### src/rtl/multicycle_control_if.sv
// Control bus between the multi-cycle control unit and the RV32I datapath.
// The master side is the control unit: it receives the instruction register
// and the ALU zero flag, and drives every mux select and write strobe.
interface multicycle_control_if;
  logic [31:0] instr;
  logic        zero;
  logic [9:0]  alu_funct;
  logic [1:0]  alu_src_a_sel;
  logic [1:0]  alu_src_b_sel;
  logic [2:0]  imm_sel;
  logic [1:0]  result_sel;
  logic        adr_sel;
  logic        ir_write;
  logic        pc_write;
  logic        reg_write;
  logic        mem_write;
  logic        illegal;

  // Control unit view
  modport master (
    input  instr, zero,
    output alu_funct, alu_src_a_sel, alu_src_b_sel, imm_sel, result_sel,
           adr_sel, ir_write, pc_write, reg_write, mem_write, illegal
  );

  // Datapath view
  modport slave (
    output instr, zero,
    input  alu_funct, alu_src_a_sel, alu_src_b_sel, imm_sel, result_sel,
           adr_sel, ir_write, pc_write, reg_write, mem_write, illegal
  );
endinterface

### src/rtl/multicycle_control.sv
// Multi-cycle RV32I control unit. Walks each instruction through fetch,
// decode, execute, memory and writeback states, producing datapath selects,
// write strobes and the 10-bit ALU function code {jalr_mask, sub_sra, 5'b0, op3}.
// Unsupported opcodes (and branch funct3 010/011) park the unit in TRAP with a
// sticky illegal flag until reset.
module multicycle_control (
  input  logic                 clk,
  input  logic                 reset,
  multicycle_control_if.master bus
);

  typedef enum logic [3:0] {
    FETCH, DECODE, EXEC_R, EXEC_I, MEM_ADDR, MEM_READ, MEM_WB, MEM_WRITE,
    ALU_WB, BRANCH, JALR_ADDR, JUMP, UPPER, TRAP
  } state_t;

  localparam logic [6:0] OP_R      = 7'b0110011;
  localparam logic [6:0] OP_I      = 7'b0010011;
  localparam logic [6:0] OP_LOAD   = 7'b0000011;
  localparam logic [6:0] OP_STORE  = 7'b0100011;
  localparam logic [6:0] OP_BRANCH = 7'b1100011;
  localparam logic [6:0] OP_JAL    = 7'b1101111;
  localparam logic [6:0] OP_JALR   = 7'b1100111;
  localparam logic [6:0] OP_LUI    = 7'b0110111;
  localparam logic [6:0] OP_AUIPC  = 7'b0010111;

  localparam logic [9:0] ALU_ADD      = 10'h000;
  localparam logic [9:0] ALU_SUB      = 10'h100;
  localparam logic [9:0] ALU_ADD_MASK = 10'h200;
  localparam logic [9:0] ALU_SLT      = 10'h002;
  localparam logic [9:0] ALU_SLTU     = 10'h003;

  localparam logic [1:0] A_PC     = 2'd0;
  localparam logic [1:0] A_OLD_PC = 2'd1;
  localparam logic [1:0] A_RS1    = 2'd2;
  localparam logic [1:0] A_ZERO   = 2'd3;
  localparam logic [1:0] B_RS2    = 2'd0;
  localparam logic [1:0] B_IMM    = 2'd1;
  localparam logic [1:0] B_FOUR   = 2'd2;

  localparam logic [2:0] IMM_I = 3'd0;
  localparam logic [2:0] IMM_S = 3'd1;
  localparam logic [2:0] IMM_B = 3'd2;
  localparam logic [2:0] IMM_U = 3'd3;
  localparam logic [2:0] IMM_J = 3'd4;

  localparam logic [1:0] RES_ALU    = 2'd0;
  localparam logic [1:0] RES_ALUOUT = 2'd1;
  localparam logic [1:0] RES_MDR    = 2'd2;

  state_t      state, next_state;
  logic        illegal_q;

  logic [6:0]  opcode;
  logic [2:0]  funct3;
  logic        funct7b5;
  logic        unused_instr_bits;

  logic [9:0]  r_code, i_code, b_code;
  logic        branch_taken;
  logic        branch_bad;

  logic [9:0]  alu_funct_c;
  logic [1:0]  src_a_c, src_b_c, result_c;
  logic [2:0]  imm_c;
  logic        adr_c, ir_write_c, pc_write_c, reg_write_c, mem_write_c;

  assign opcode            = bus.instr[6:0];
  assign funct3            = bus.instr[14:12];
  assign funct7b5          = bus.instr[30];
  assign unused_instr_bits = ^{bus.instr[31], bus.instr[29:15], bus.instr[11:7]};

  // ALU codes for register ops, immediate ops and branch compares; ADDI never becomes SUB
  always_comb begin
    r_code = {1'b0, funct7b5 & ((funct3 == 3'b000) || (funct3 == 3'b101)), 5'b0, funct3};
    i_code = {1'b0, funct7b5 & (funct3 == 3'b101), 5'b0, funct3};
    b_code = 10'h000;
    branch_taken = 1'b0;
    branch_bad   = 1'b0;
    case (funct3)
      3'b000: begin b_code = ALU_SUB;  branch_taken =  bus.zero; end
      3'b001: begin b_code = ALU_SUB;  branch_taken = !bus.zero; end
      3'b100: begin b_code = ALU_SLT;  branch_taken = !bus.zero; end
      3'b101: begin b_code = ALU_SLT;  branch_taken =  bus.zero; end
      3'b110: begin b_code = ALU_SLTU; branch_taken = !bus.zero; end
      3'b111: begin b_code = ALU_SLTU; branch_taken =  bus.zero; end
      default: branch_bad = 1'b1;
    endcase
  end

  // State register and sticky illegal flag, both cleared by synchronous reset
  always_ff @(posedge clk) begin
    if (reset) begin
      state     <= FETCH;
      illegal_q <= 1'b0;
    end else begin
      state     <= next_state;
      illegal_q <= (next_state == TRAP);
    end
  end

  // Next-state and Moore output decode; everything not used by a state stays 0
  always_comb begin
    next_state  = state;
    alu_funct_c = ALU_ADD;
    src_a_c     = A_PC;
    src_b_c     = B_RS2;
    imm_c       = IMM_I;
    result_c    = RES_ALU;
    adr_c       = 1'b0;
    ir_write_c  = 1'b0;
    pc_write_c  = 1'b0;
    reg_write_c = 1'b0;
    mem_write_c = 1'b0;
    case (state)
      FETCH: begin
        adr_c      = 1'b0;
        ir_write_c = 1'b1;
        src_a_c    = A_PC;
        src_b_c    = B_FOUR;
        result_c   = RES_ALU;
        pc_write_c = 1'b1;
        next_state = DECODE;
      end
      DECODE: begin
        src_a_c = A_OLD_PC;
        src_b_c = B_IMM;
        if (opcode == OP_BRANCH)   imm_c = IMM_B;
        else if (opcode == OP_JAL) imm_c = IMM_J;
        else                       imm_c = IMM_I;
        case (opcode)
          OP_R:               next_state = EXEC_R;
          OP_I:               next_state = EXEC_I;
          OP_LOAD, OP_STORE:  next_state = MEM_ADDR;
          OP_BRANCH:          next_state = BRANCH;
          OP_JAL:             next_state = JUMP;
          OP_JALR:            next_state = JALR_ADDR;
          OP_LUI, OP_AUIPC:   next_state = UPPER;
          default:            next_state = TRAP;
        endcase
      end
      EXEC_R: begin
        src_a_c     = A_RS1;
        src_b_c     = B_RS2;
        alu_funct_c = r_code;
        next_state  = ALU_WB;
      end
      EXEC_I: begin
        src_a_c     = A_RS1;
        src_b_c     = B_IMM;
        imm_c       = IMM_I;
        alu_funct_c = i_code;
        next_state  = ALU_WB;
      end
      MEM_ADDR: begin
        src_a_c = A_RS1;
        src_b_c = B_IMM;
        if (opcode == OP_STORE) begin
          imm_c      = IMM_S;
          next_state = MEM_WRITE;
        end else begin
          imm_c      = IMM_I;
          next_state = MEM_READ;
        end
      end
      MEM_READ: begin
        adr_c      = 1'b1;
        next_state = MEM_WB;
      end
      MEM_WB: begin
        result_c    = RES_MDR;
        reg_write_c = 1'b1;
        next_state  = FETCH;
      end
      MEM_WRITE: begin
        adr_c       = 1'b1;
        mem_write_c = 1'b1;
        next_state  = FETCH;
      end
      ALU_WB: begin
        result_c    = RES_ALUOUT;
        reg_write_c = 1'b1;
        next_state  = FETCH;
      end
      BRANCH: begin
        src_a_c     = A_RS1;
        src_b_c     = B_RS2;
        alu_funct_c = b_code;
        if (branch_taken) begin
          pc_write_c = 1'b1;
          result_c   = RES_ALUOUT;
        end
        next_state = branch_bad ? TRAP : FETCH;
      end
      JALR_ADDR: begin
        src_a_c     = A_RS1;
        src_b_c     = B_IMM;
        imm_c       = IMM_I;
        alu_funct_c = ALU_ADD_MASK;
        next_state  = JUMP;
      end
      JUMP: begin
        src_a_c    = A_OLD_PC;
        src_b_c    = B_FOUR;
        result_c   = RES_ALUOUT;
        pc_write_c = 1'b1;
        next_state = ALU_WB;
      end
      UPPER: begin
        imm_c      = IMM_U;
        src_b_c    = B_IMM;
        src_a_c    = (opcode == OP_LUI) ? A_ZERO : A_OLD_PC;
        next_state = ALU_WB;
      end
      TRAP: begin
        next_state = TRAP;
      end
      default: begin
        next_state = FETCH;
      end
    endcase
  end

  assign bus.alu_funct     = alu_funct_c;
  assign bus.alu_src_a_sel = src_a_c;
  assign bus.alu_src_b_sel = src_b_c;
  assign bus.imm_sel       = imm_c;
  assign bus.result_sel    = result_c;
  assign bus.adr_sel       = adr_c;
  assign bus.ir_write      = ir_write_c  & ~reset;
  assign bus.pc_write      = pc_write_c  & ~reset;
  assign bus.reg_write     = reg_write_c & ~reset;
  assign bus.mem_write     = mem_write_c & ~reset;
  assign bus.illegal       = illegal_q;

endmodule

### src/flat_wrapper.sv
// flat-port wrapper written by rule: the top's interface ports become plain ports
module multicycle_control_flat 
  (clk, reset, bus_instr, bus_zero, bus_alu_funct, bus_alu_src_a_sel, bus_alu_src_b_sel, bus_imm_sel, bus_result_sel, bus_adr_sel, bus_ir_write, bus_pc_write, bus_reg_write, bus_mem_write, bus_illegal);
  multicycle_control_if bus_i ();
  input  logic clk;
  input  logic reset;
  input wire logic [$bits(bus_i.instr)-1:0] bus_instr;
  input wire logic [$bits(bus_i.zero)-1:0] bus_zero;
  output wire logic [$bits(bus_i.alu_funct)-1:0] bus_alu_funct;
  output wire logic [$bits(bus_i.alu_src_a_sel)-1:0] bus_alu_src_a_sel;
  output wire logic [$bits(bus_i.alu_src_b_sel)-1:0] bus_alu_src_b_sel;
  output wire logic [$bits(bus_i.imm_sel)-1:0] bus_imm_sel;
  output wire logic [$bits(bus_i.result_sel)-1:0] bus_result_sel;
  output wire logic [$bits(bus_i.adr_sel)-1:0] bus_adr_sel;
  output wire logic [$bits(bus_i.ir_write)-1:0] bus_ir_write;
  output wire logic [$bits(bus_i.pc_write)-1:0] bus_pc_write;
  output wire logic [$bits(bus_i.reg_write)-1:0] bus_reg_write;
  output wire logic [$bits(bus_i.mem_write)-1:0] bus_mem_write;
  output wire logic [$bits(bus_i.illegal)-1:0] bus_illegal;
  assign bus_i.instr = bus_instr;
  assign bus_i.zero = bus_zero;
  assign bus_alu_funct = bus_i.alu_funct;
  assign bus_alu_src_a_sel = bus_i.alu_src_a_sel;
  assign bus_alu_src_b_sel = bus_i.alu_src_b_sel;
  assign bus_imm_sel = bus_i.imm_sel;
  assign bus_result_sel = bus_i.result_sel;
  assign bus_adr_sel = bus_i.adr_sel;
  assign bus_ir_write = bus_i.ir_write;
  assign bus_pc_write = bus_i.pc_write;
  assign bus_reg_write = bus_i.reg_write;
  assign bus_mem_write = bus_i.mem_write;
  assign bus_illegal = bus_i.illegal;
  multicycle_control u_core (.clk(clk), .reset(reset), .bus(bus_i));
endmodule
### config.mk
export PLATFORM = ihp-sg13g2
export DESIGN_NAME = multicycle_control_flat
export DESIGN_NICKNAME = d
export VERILOG_FILES = /design/src/rtl/multicycle_control_if.sv /design/src/rtl/multicycle_control.sv /design/src/flat_wrapper.sv
export SDC_FILE = /design/constraint.sdc
export NUM_CORES = 1
export LEC_CHECK = 0
export BUFFER_PORTS_ARGS = -buffer_cell sg13g2_buf_2
export CAP_MARGIN = 10
export CORE_AREA = 24 24 87 90
export DETAILED_ROUTE_END_ITERATION = 16
export DIE_AREA = 0 0 111 114
export PLACE_DENSITY = 0.7
export SLEW_MARGIN = 10
export SYNTH_ARGS = -nofsm -noshare
export SYNTH_HDL_FRONTEND = slang
export SYNTH_SLANG_ARGS = --single-unit
### constraint.sdc
create_clock -name clk -period 1.1 [get_ports clk]
set_clock_uncertainty 0.1 [all_clocks]
set_input_delay 0.055 -clock clk [delete_from_list [all_inputs] [get_ports clk]]
set_output_delay 0.055 -clock clk [all_outputs]
set_load 0.02 [all_outputs]
# Word-level counts from Yosys, hierarchy flattened
# Cells that the tools add are included.
# Widths: inputs -> output; s select.
word_totals:
  ff_bits: 5
  ram_bits: 0
  out_inout_bits: 25
  in_bits: 35
  latch_bits: 0
  mem_count: 0
  wordCells: 79
  rom_bits: 0
op_classes:
  addsub: 0
  shift: 0
  n_div: 0
  eq_ne: 28
  n_mul: 0
  bitwise_logic: 7
  n_lt_le_gt_ge: 0
  mux: 22
  n_reduce_logical: 20
ops:
  columns: ["operator", "count"]
  rows:
  - ["$pmux 10 s4", 1]
  - ["$pmux 4 s8", 1]
  - ["$eq 4x4->1 const B", 7]
  - ["$pmux 4 s7", 1]
  - ["$pmux 9 s3", 1]
  - ["$eq 7x6->1 const B", 3]
  - ["$eq 7x7->1 const B", 3]
  - ["$reduce_or 2->1", 10]
  - ["$eq 4x3->1 const B", 4]
  - ["$eq 7x5->1 const B", 2]
  - ["$eq 3x3->1 const B", 4]
  - ["$pmux 2 s3", 2]
  - ["$reduce_or 5->1", 2]
  - ["$pmux 3 s3", 1]
  - ["$eq 4x2->1 const B", 2]
  - ["$eq 7x2->1 const B", 1]
  - ["$mux 1", 7]
  - ["$and 1x1->1", 6]
  - ["$mux 3", 2]
  - ["$reduce_or 3->1", 2]
  - ["$reduce_or 6->1", 1]
  - ["$eq 4x1->1 const B", 1]
  - ["$logic_not 4->1", 1]
  - ["$mux 2", 2]
  - ["9 further kinds", 10]

# Depth between registers and ports, before layout
# Gate-level depths: netlist (run 1).
depth:
  word_depth: 6
  ltp_mapped: 6
  mapped_depth_nobuf: 5

# Worst setup path after synthesis (run 1)
# No wires, ideal clock.
synth_path:
  path_type: "reg-to-reg"
  startpoint: "register u_core.state[1]"
  endpoint: "register u_core.state[1]"
  n_path_buf: 1
  setup_time_ps: 116
  path_slack_ps: -33
  required_ps: 884
  path_stages_with_launch: 7
  arrival_time_ps: 917
  period_less_slack_ps: 1133
  path_cell_list: "dfrbpq_1 buf_8 nor2b_1 nor2b_1 a221oi_1 o21ai_1 and2_1"
synth_between:
  elab_chain_len: 3
  elab_cells_between_ends: 13
  classes_between: "eq/ne: 10; mux: 1; reduce/logical: 2"
synth_lines:
  columns: ["element", "line", "source"]
  rows:
  - ["from (decl)", "multicycle_control.sv:51", "state_t state, next_state;"]
  - ["from (signal assigned)", "multicycle_control.sv:97", "state <= next_state;"]
  - ["$eq 4x2->1 or $eq 4x4->1 (tied branches)", "multicycle_control.sv:115", "case (state)"]
  - ["$reduce_or 4->1 (no source line)", null, null]
  - ["$pmux 4 s8 *", "multicycle_control.sv:115", null]
# Mark *: on every way between the ends. The rest lies on a longest branch, timed or not.
# A chain may end at the register's enable or synchronous reset.

# Worst setup path after layout (run 1)
layout_path:
  startpoint: "register u_core.state[1]"
  endpoint: "output port bus_alu_funct[1]"
layout_between:
  elab_chain_len: 2
  elab_cells_between_ends: 5
  classes_between: "eq/ne: 4; mux: 1"
layout_lines:
  columns: ["element", "line", "source"]
  rows:
  - ["$eq 4x4->1 or $eq 4x2->1 (tied branches)", "multicycle_control.sv:115", null]
  - ["$pmux 10 s4 *", "multicycle_control.sv:115", null]
  - ["to (decl)", "flat_wrapper.sv:9", "output wire logic [$bits(bus_i.alu_funct)-1:0] bus_alu_funct;"]
# Marked as above.

==> results of run 1 <==
[cell usage in the layout (no fill, tap or decap), types with 5 or more instances in the layout]
cell / instances
buf_2: 45
buf_1: 29
nor2_2: 11
nor2_1: 10
o21ai_1: 10
buf_8: 10
nand3_1: 8
a21oi_1: 7
nand2b_1: 6
nor2b_2: 6
and2_1: 6
inv_1: 6
tielo: 5
tiehi: 5
[power by group through the flow]
stage | sequential (mW) | clock (mW) | combinational [mW]
finish | 0.393 | 0.105 | 1.80
global route | 0.399 | 0.118 | 1.93
CTS | 0.386 | 0.106 | 1.34
detailed placement | 0.377 | 0 | 1.08
global placement | 0.375 | 0 | 1.05
floorplan | 0.359 | 0 | 0.664
[routing by layer]
metal	GRT usage [%]	share of wire (%)
Metal2	13.8	53
Metal3	7.70	39
Metal4	0	7.7
Metal5	0	0.12
[worst max-delay path by stage]
stage,start,to,slack [ns],cells after the start
CTS,u_core.state[3]$_SDFF_PP0_,bus_reg_write,-0.03,7
detailed placement,bus_instr[3],u_core.state[0]$_SDFF_PP0_,-0.02,7
finish,u_core.state[1]$_SDFF_PP0_,bus_alu_funct[1],-0.09,6
global route,u_core.state[1]$_SDFF_PP0_,bus_alu_funct[1],-0.18,6
floorplan,u_core.state[3]$_SDFF_PP0_,bus_pc_write,0.02,6
global placement,u_core.state[3]$_SDFF_PP0_,u_core.bus.illegal$_SDFF_PP0_,0.006,6
[critical path, cell delays in order, from the launching register on]
cell and delay, ns:
dfrbpq_2 0.23, buf_8 0.10, buf_16 0.06, buf_1 0.14, nand3_1 0.14, nand2_1 0.09, buf_2 0.12
[repair_timing]
action,4_1_cts,5_1_grt
resized for setup,26,43
pin swaps,9,16
setup buffers,12,11
endpoints found under the setup margin,14,22
[metrics by stage]
step	power, mW	hold WS (ns)	worst slack (ns)	util (%)
6_report	2.29	0.0646	-0.0911	66.1
5_1_grt	2.44	0.0620	-0.175	66.1
4_1_cts	1.84	0.0459	-0.0317	57.7
3_5_place_dp	1.46	0.200	-0.0154	50.3
3_3_place_gp	1.43	0.196	0.00634	50.3
2_1_floorplan	1.02	0.0109	0.0154	-
[cells by family after synthesis]
kind of cell	after synthesis	share of synthesized area, %
AOI/OAI and AO/OA	28	19.9
xor gates and xnor gates	2	2.05
buffers and inverters	18	10.1
DFF	5	17.3
other	2	1.03
and+or+nand+nor	75	49.6
[state kept, by name (all words and copies together), names as in the netlist]
name and flops:
u_core.bus.illegal 1, u_core.state 4
[cells in the mapped netlist, drive strengths merged]
cell type  number  area (µm²)
a21oi          10        90.7
tiehi           1        7.26
nor4            2        21.8
or4             2        29.0
a22oi           3        32.5
a21o            3        38.1
and3            4        50.8
nand3           8        72.6
nor2           21         156
nand3b          1        12.7
nor3            4        36.3
dfrbpq          5         245
tielo           1        7.26
a221oi          2        29.0
o21ai          10        90.7
nor2b           8        76.2
inv             7        38.1
buf            11         105
xnor2           2        29.0
nand2b          7        63.5
or3             2        25.4
and4            3        43.5
nand2           5        36.3
and2            6        54.4
nand4           2        21.8
[final cells by class]
class	count	share of cell area [%]
clock buffers	3	1.08
clock inverters	1	0.216
inverters	7	2.09
multi-input cells	105	44.8
flip-flops and latches	5	10.0
tie cells	10	2.89
repair buffers	85	38.9
==> flow_metrics.py, run 1 <==
metrics = {
    "die": {
        "ios": 60,
        "initial_core_util_pct": 37.2,
        "tapCellCount": 0,
        "die_w_um": 111,
        "dieArea_um2": 12700,
        "core_um2": 3800,
        "die_h_um": 114,
        "rows": 16,
    },
    "power": {
        "seq_power_share_pct": 17.1,
        "combPwrFrac_pct": 78.3,
        "leakage_nw": 103,
        "power_switching_mw": 0.970,
        "power.share.clock_pct": 4.6,
        "vdd_ir_drop_max_uv": 4370,
        "intPower_mw": 1.32,
        "p_per_area_nw_per_um2": 912,
        "p_sw_share_pct": 42.3,
    },
    "clocking": {
        "cts_max_level": 1,
        "path_clk_slew_ns": 0.04,
        "numClockSinks": 5,
        "insertion_delay_ns": 0.14,
        "clock-root-buffer": "buf_2",
        "clockBufferDepth": 2,
        "cts_tree": "built",
        "cts_buffers": 3,
        "cts.hold.buffers_added": 0,
    },
    "cells_and_area": {
        "layout-drive-gt1-share_pct": 42.1,
        "fillers": 196,
        "multiInputGateArea_um2": 1130,
        "nets": 252,
        "regArea_um2": 252,
        "final_area_um2": 2510,
        "instances_no_fill": 216,
        "area_growth_pct": 77.9,
        "n_antenna_cell": 0,
    },
    "critical_path": {
        "worstReg2RegEnd": "u_core.bus.illegal$_SDFF_PP0_",
        "critPathArrivalTime_ns": 1.04,
        "worstSetupStartpointType": "register",
        "r2r_cells": 6,
        "r2r_slack_ns": -0.05,
        "r2r-start": "u_core.state[2]$_SDFF_PP0_",
        "path_max_fanout": 6,
        "crit_required_ns": 0.94,
        "worstSetupPathType": "reg2out",
        "cp-end-kind": "primary output",
    },
    "sta": {
        "maxSlewViolCount": 0,
        "hold_viol": 0,
        "timing.final.crit_share_pct": 108,
        "tns_ns": -0.396,
        "relSlewSlack_pct": 91.8,
        "setup_violations": 11,
        "tightestPinTransition_ns": 0.206,
        "period_needed_ns": 1.19,
        "finalWorstSetupSlack_ns": -0.0911,
        "drv_fanout": 0,
        "rsz0062_at_grt": "true",
        "fmax_mhz": 840,
    },
    "route": {
        "route.detailed.drc": 0,
        "viasPerCell": 5.96,
        "drt-initial-drc-count": 152,
        "wl_metal2_um": 3070,
        "postRouteAntennaNets": 0,
        "wl_per_cell_um": 26.7,
        "dr_wl_metal4_um": 441,
        "wl_metal3_um": 2240,
        "drt_wl_total_um": 5760,
        "vias": 1288,
        "drt_pass1_iterations": 4,
    },
    "synthesis": {
        "syn_area_um2": 1410,
        "yosysUniqueCellTypes": 30,
        "yosysSeqAreaShare_pct": 17.3,
        "ys_ff_latch": 5,
        "netlist_instances": 130,
        "yosys_warnings": 1,
        "syn_avg_cell_area_um2": 10.9,
    },
    "min_path": {
        "holdCritStartpoint": "reset",
        "hold_path.class": "in2reg",
        "hold_end": "u_core.state[1]$_SDFF_PP0_",
        "whs_path_depth": 3,
    },
    "placed_design": {
        "place.gp.congestion": 0.533,
        "dp_hpwl_um": 3770,
        "portBuffers": 33,
        "placed_cells": 193,
        "placed_cell_area_um2": 1910,
    },
    "global_routing": {
        "grt_use_total_pct": 5.17,
        "grt_pass1_vias": 1196,
        "grt_start_max_net_pins": 8,
        "grt_first_pass_wirelength_um": 7380,
        "antenna_found_initial": 0,
        "grt_overflow_total": 0,
    },
    "run_status": {
        "violations": "negative setup slack",
        "outcome": "finished with violations",
    },
    "flow_run": {
        "maxCapViolCount": 0,
    },
}
(Power assumes the default switching activity.)
==> inputs of run 2 (changes only) <==
==> constraint.sdc (replaced) <==
create_clock -name clk -period 1.1 [get_ports clk]
set_clock_uncertainty 0.1 [all_clocks]
set_input_delay 0.11 -clock clk [delete_from_list [all_inputs] [get_ports clk]]
set_output_delay 0.11 -clock clk [all_outputs]
set_load 0.02 [all_outputs]
==> flow_metrics.py, run 2 (same netlist as run 1, synthesis figures left out) <==
metrics = {
    "run_status": {
        "outcome": "finished with violations",
        "violations": "negative setup slack",
    },
    "clocking": {
        "cts_tree": "built",
        "clockBufferDepth": 2,
        "numClockSinks": 5,
        "cts_max_level": 1,
        "insertion_delay_ns": 0.14,
        "cts_buffers": 3,
        "clock-root-buffer": "buf_2",
        "path_clk_slew_ns": 0.04,
    },
    "sta": {
        "maxSlewViolCount": 0,
        "timing.final.crit_share_pct": 108,
        "setup_violations": 14,
        "period_needed_ns": 1.19,
        "tightestPinTransition_ns": 0.192,
        "finalWorstSetupSlack_ns": -0.0857,
        "rsz0062_at_grt": "true",
        "fmax_mhz": 843,
        "hold_viol": 0,
        "drv_fanout": 0,
        "relSlewSlack_pct": 92.3,
    },
    "global_routing": {
        "grt_pass1_vias": 1130,
        "grt_start_max_net_pins": 9,
        "grt_first_pass_wirelength_um": 7140,
        "grt_overflow_total": 0,
        "grt_use_total_pct": 4.92,
        "antenna_found_initial": 0,
    },
    "route": {
        "dr_wl_metal4_um": 208,
        "postRouteAntennaNets": 0,
        "wl_per_cell_um": 23.1,
        "viasPerCell": 5.72,
        "wl_metal2_um": 2700,
        "drt-initial-drc-count": 124,
        "wl_metal3_um": 2080,
        "vias": 1235,
        "route.detailed.drc": 0,
        "drt_pass1_iterations": 4,
        "drt_wl_total_um": 4980,
    },
    "critical_path": {
        "slowest_stage": "dfrbpq_2",
        "worstSetupPathType": "reg2out",
        "crit_required_ns": 0.89,
        "cp-end-kind": "primary output",
        "cp_cell_sequence": "nor2_2, and4_1, a22oi_1, o21ai_1, buf_2",
        "slowest_delay_ns": 0.22,
        "path_max_fanout": 6,
        "critPathArrivalTime_ns": 0.98,
        "worstSetupStartpointType": "register",
    },
    "die": {
        "ios": 60,
        "rows": 16,
        "tapCellCount": 0,
        "die_w_um": 111,
        "dieArea_um2": 12700,
        "core_um2": 3800,
        "die_h_um": 114,
        "initial_core_util_pct": 37.2,
    },
    "cells_and_area": {
        "nets": 252,
        "regMostFlops": "u_core.state",
        "fillers": 222,
        "multiInputGateArea_um2": 1070,
        "area_growth_pct": 64.2,
        "layout_commonest_cell": "buf_2",
        "n_antenna_cell": 0,
        "largest_reg_flops": 4,
        "regArea_um2": 252,
        "layout-drive-gt1-share_pct": 33.3,
        "layout_common_cells": "buf_2 (40), buf_1 (37), nor2_1 (15), o21ai_1 (10), buf_8 (9)",
    },
    "flow_run": {
        "maxCapViolCount": 0,
    },
    "power": {
        "p_per_area_nw_per_um2": 847,
        "leakage_nw": 107,
        "total_power_mw": 1.97,
        "vdd_ir_drop_max_uv": 3270,
    },
    "placed_design": {
        "portBuffers": 33,
        "dp_hpwl_um": 3810,
        "place.gp.congestion": 0.524,
        "place_ws_ns": -0.0840,
    },
    "min_path": {
        "hold_path.class": "in2reg",
    },
}
-- run 2: cell type report --
class                      instances  area share [%]
timing repair buffer              85            36.4
tie                               10            3.13
clock inverter                     1           0.235
sequential                         5            10.9
clock buffer                       3            1.17
inverter                           7            1.95
multi-input combinational        105            46.2
-- run 2: critical path: cells and delay by family, from the launching register on --
kind,cells,cell delay [ns]
AND/OR/NAND/NOR,2,0.31
flip-flops,1,0.22
AO/OA/AOI/OAI,2,0.19
buffers and inverters,1,0.13
-- run 2: worst paths after layout --
path,startpoint,endpoint,slack [ns],cells after the start
worst max-delay path,u_core.state[2]$_SDFF_PP0_,bus_alu_funct[8],-0.09,5
worst min-delay path,reset,u_core.state[1]$_SDFF_PP0_,0.12,3
worst max register to register,u_core.state[3]$_SDFF_PP0_,u_core.bus.illegal$_SDFF_PP0_,-0.05,6
worst min register to register,u_core.state[3]$_SDFF_PP0_,u_core.state[3]$_SDFF_PP0_,0.47,4
-- run 2: timing repair --
action / 4_1_cts / 5_1_grt
gates resized for setup: 15 / 22
hold buffers: 0 / 0
endpoints found under the setup margin: 17 / 21
pin swaps: 3 / 11
setup buffers: 7 / 13
-- run 2: layer usage --
metal / part of all wire [%] / up-vias / global-route usage [%]
Metal1: - / 613 / -
Metal2: 54 / 572 / 13.2
Metal3: 42 / 50 / 7.33
Metal4: 4.2 / 0 / 0
Metal5: 0 / - / 0
-- run 2: power by group --
group | switching [mW] | total, mW | internal, mW
Clock | 0.0424 | 0.0985 | 0.0561
Sequential | 0.0493 | 0.390 | 0.340
Combinational | 0.751 | 1.48 | 0.726
Total | 0.843 | 1.97 | 1.12
-- run 2: metrics by stage --
stage | hold WS (ns) | instance area, µm² | util (%) | cells | setup TNS [ns]
6_report | 0.121 | 2320 | 61.0 | 216 | -0.534
5_1_grt | 0.148 | 2320 | 61.0 | 216 | -1.62
4_1_cts | 0.120 | 2100 | 55.2 | 205 | -0.535
3_5_place_dp | 0.255 | 1940 | 50.9 | 194 | -0.336
3_3_place_gp | 0.251 | 1940 | 50.9 | 194 | -0.114
2_1_floorplan | 0.0659 | 1480 | - | 138 | 0
==> inputs of run 3 (changes only) <==
--- a/config.mk
+++ b/config.mk
@@ -5,13 +5,15 @@
 export SDC_FILE = /design/constraint.sdc
 export NUM_CORES = 1
 export LEC_CHECK = 0
+export ABC_AREA = 1
 export BUFFER_PORTS_ARGS = -buffer_cell sg13g2_buf_2
 export CAP_MARGIN = 10
 export CORE_AREA = 24 24 87 90
 export DETAILED_ROUTE_END_ITERATION = 16
 export DIE_AREA = 0 0 111 114
-export PLACE_DENSITY = 0.7
-export SLEW_MARGIN = 10
+export GPL_TIMING_DRIVEN = 0
+export PLACE_DENSITY = 0.68
+export SLEW_MARGIN = 20
 export SYNTH_ARGS = -nofsm -noshare
 export SYNTH_HDL_FRONTEND = slang
 export SYNTH_SLANG_ARGS = --single-unit
==> flow_metrics.py, run 3 <==
metrics = {
    "global_routing": {
        "grt_use_total_pct": 4.18,
        "grt_overflow_total": 0,
        "grt_first_pass_wirelength_um": 5980,
        "top_usage_layer": "Metal2",
        "grt_use_metal4_pct": 0,
        "grt_pass1_vias": 1026,
        "grt_util_metal2_pct": 10.3,
        "grt_start_max_net_pins": 8,
        "use_metal3_pct": 6.88,
        "antenna_found_initial": 0,
    },
    "route": {
        "drt_pass1_iterations": 4,
        "vias": 1075,
        "postRouteAntennaNets": 0,
        "drt-initial-drc-count": 78,
        "viasPerCell": 5.12,
        "route.detailed.drc": 0,
        "wl_per_cell_um": 19.7,
        "drt_wl_total_um": 4130,
    },
    "power": {
        "total_power_mw": 1.54,
        "vdd_ir_drop_max_uv": 6220,
        "p_per_area_nw_per_um2": 736,
        "leakage_nw": 118,
    },
    "placed_design": {
        "place.gp.congestion": 0.565,
        "portBuffers": 33,
        "dp_hpwl_um": 3120,
        "placed_cells": 179,
        "placed_cell_area_um2": 1700,
        "place_ws_ns": -0.235,
    },
    "sta": {
        "rsz0062_at_grt": "true",
        "tns_ns": -1.32,
        "setup_violations": 20,
        "fmax_mhz": 812,
        "period_needed_ns": 1.23,
        "tightestPinTransition_ns": 0.164,
        "drv_fanout": 0,
        "maxSlewViolCount": 0,
        "relSlewSlack_pct": 93.5,
        "timing.final.crit_share_pct": 112,
        "hold_viol": 0,
        "hold_ws_ns": 0.0498,
        "finalWorstSetupSlack_ns": -0.132,
    },
    "clocking": {
        "path_clk_slew_ns": 0.04,
        "insertion_delay_ns": 0.14,
        "numClockSinks": 5,
        "cts_max_level": 1,
        "cts.hold.buffers_added": 0,
        "clock-root-buffer": "buf_2",
        "cts_buffers": 3,
        "cts_tree": "built",
        "clockBufferDepth": 2,
    },
    "synthesis": {
        "synth_top_area_share_pct": 18.3,
        "yosys.area.top_type": "dfrbpq_1",
        "synth_ff_type": "dfrbpq_1",
        "ys_top_cells_by_area": "dfrbpq_1 (18%), nand2_1 (14%), nor2_1 (13%)",
        "syn_area_um2": 1340,
        "ys_ff_latch": 5,
        "netlist_instances": 137,
        "yosysUniqueCellTypes": 23,
        "synth_most_common_cell": "nand2_1",
        "synth_common_cells": "nand2_1 (26), nor2_1 (23), inv_1 (19)",
        "syn_avg_cell_area_um2": 9.75,
        "yosysSeqAreaShare_pct": 18.3,
        "yosys_warnings": 1,
    },
    "die": {
        "core_um2": 3800,
        "tapCellCount": 0,
        "die_w_um": 111,
        "die_h_um": 114,
        "ios": 60,
        "initial_core_util_pct": 35.1,
        "rows": 16,
        "dieArea_um2": 12700,
    },
    "cells_and_area": {
        "layout_common_cells": "buf_2 (40), buf_1 (25), inv_1 (18), nand2_1 (18), nor2_2 (16)",
        "nets": 246,
        "largest_reg_flops": 4,
        "regMostFlops": "u_core.state",
        "final_area_um2": 2090,
        "finish.utilization_pct": 55.1,
        "fillers": 235,
        "layout-drive-gt1-share_pct": 41.9,
        "area_growth_pct": 56.8,
        "instances_no_fill": 210,
        "layout_commonest_cell": "buf_2",
        "n_antenna_cell": 0,
    },
    "critical_path": {
        "critPathArrivalTime_ns": 1.02,
        "cp-end-kind": "primary output",
        "worstSetupStartpointType": "register",
        "worstSetupPathType": "reg2out",
        "r2r_cells": 12,
        "path_max_fanout": 4,
        "crit_required_ns": 0.89,
    },
    "min_path": {
        "hold_path.class": "in2reg",
        "whs_path_depth": 2,
    },
    "run_status": {
        "outcome": "finished with violations",
        "violations": "negative setup slack",
    },
    "flow_run": {
        "maxCapViolCount": 0,
    },
}
[run 3: cell count changes after synthesis, sizes merged, moves of 3 or more]
cell    before  now
nand2        5   30
inv          7   21
nor2        21   30
nand2b       7    1
nor2b        8    2
buf         11    6
and2         6    2
and3         4    0
nand3        8   12
o21ai       10    6
a21o         3    0
a22oi        3    0
and4         3    0
[run 3: power by group]
group	total [mW]	internal, mW	switching (mW)
clock network	0.101	0.0562	0.0449
logic	1.06	0.489	0.574
registers	0.377	0.328	0.0487
total	1.54	0.874	0.668
[run 3: cells by family (layout without fill, tap and decap cells)]
| group | after synthesis | in the layout | synth area share [%] |
|---|---|---|---|
| AO/OA/AOI/OAI | 15 | 15 | 10.2 |
| XOR/XNOR | 1 | 1 | 1.09 |
| buffers and inverters | 27 | 92 | 13.3 |
| flip-flops | 5 | 5 | 18.3 |
| other | 2 | 10 | 1.09 |
| AND/OR/NAND/NOR | 87 | 87 | 56.0 |
[run 3: worst max-delay path, cell delays in order, from the launching register on]
cell and delay, ns:
dfrbpq_2 0.19, buf_8 0.07, nand3_1 0.12, nor2_2 0.11, nand3_1 0.09, nand2_1 0.06
a21oi_2 0.07, a21oi_2 0.08, buf_8 0.09
[run 3: worst paths after layout]
kind                              startpoint                             to  slack, ns
setup / recovery  u_core.state[3]$_SDFF_PP0_                   bus_pc_write      -0.13
setup reg to reg  u_core.state[3]$_SDFF_PP0_  u_core.bus.illegal$_SDFF_PP0_      -0.08
hold / removal                         reset     u_core.state[1]$_SDFF_PP0_       0.05
hold reg to reg   u_core.state[0]$_SDFF_PP0_     u_core.state[1]$_SDFF_PP0_       0.41
[run 3: layout make-up]
cell class	count	area [µm²]	area share [%]
Tie cell	10	72.6	3.47
Buffer	5	36.3	1.73
Inverter	21	122	5.81
Clock buffer	3	27.2	1.30
Timing Repair Buffer	62	599	28.6
Clock inverter	1	5.44	0.260
Sequential cell	5	252	12.0
Multi-Input combinational cell	103	980	46.8
[run 3: repair_timing]
item	CTS	global route
endpoints found under the setup margin	22	21
pin swaps	12	19
setup buffers	20	9
gates resized for setup	20	21
[run 3: metal layers]
metal	vias up	part of all wire [%]	wire [µm]
Metal5	-	0	0
Metal4	0	3.2	133
Metal3	31	44	1810
Metal2	477	53	2180
Metal1	567	-	-
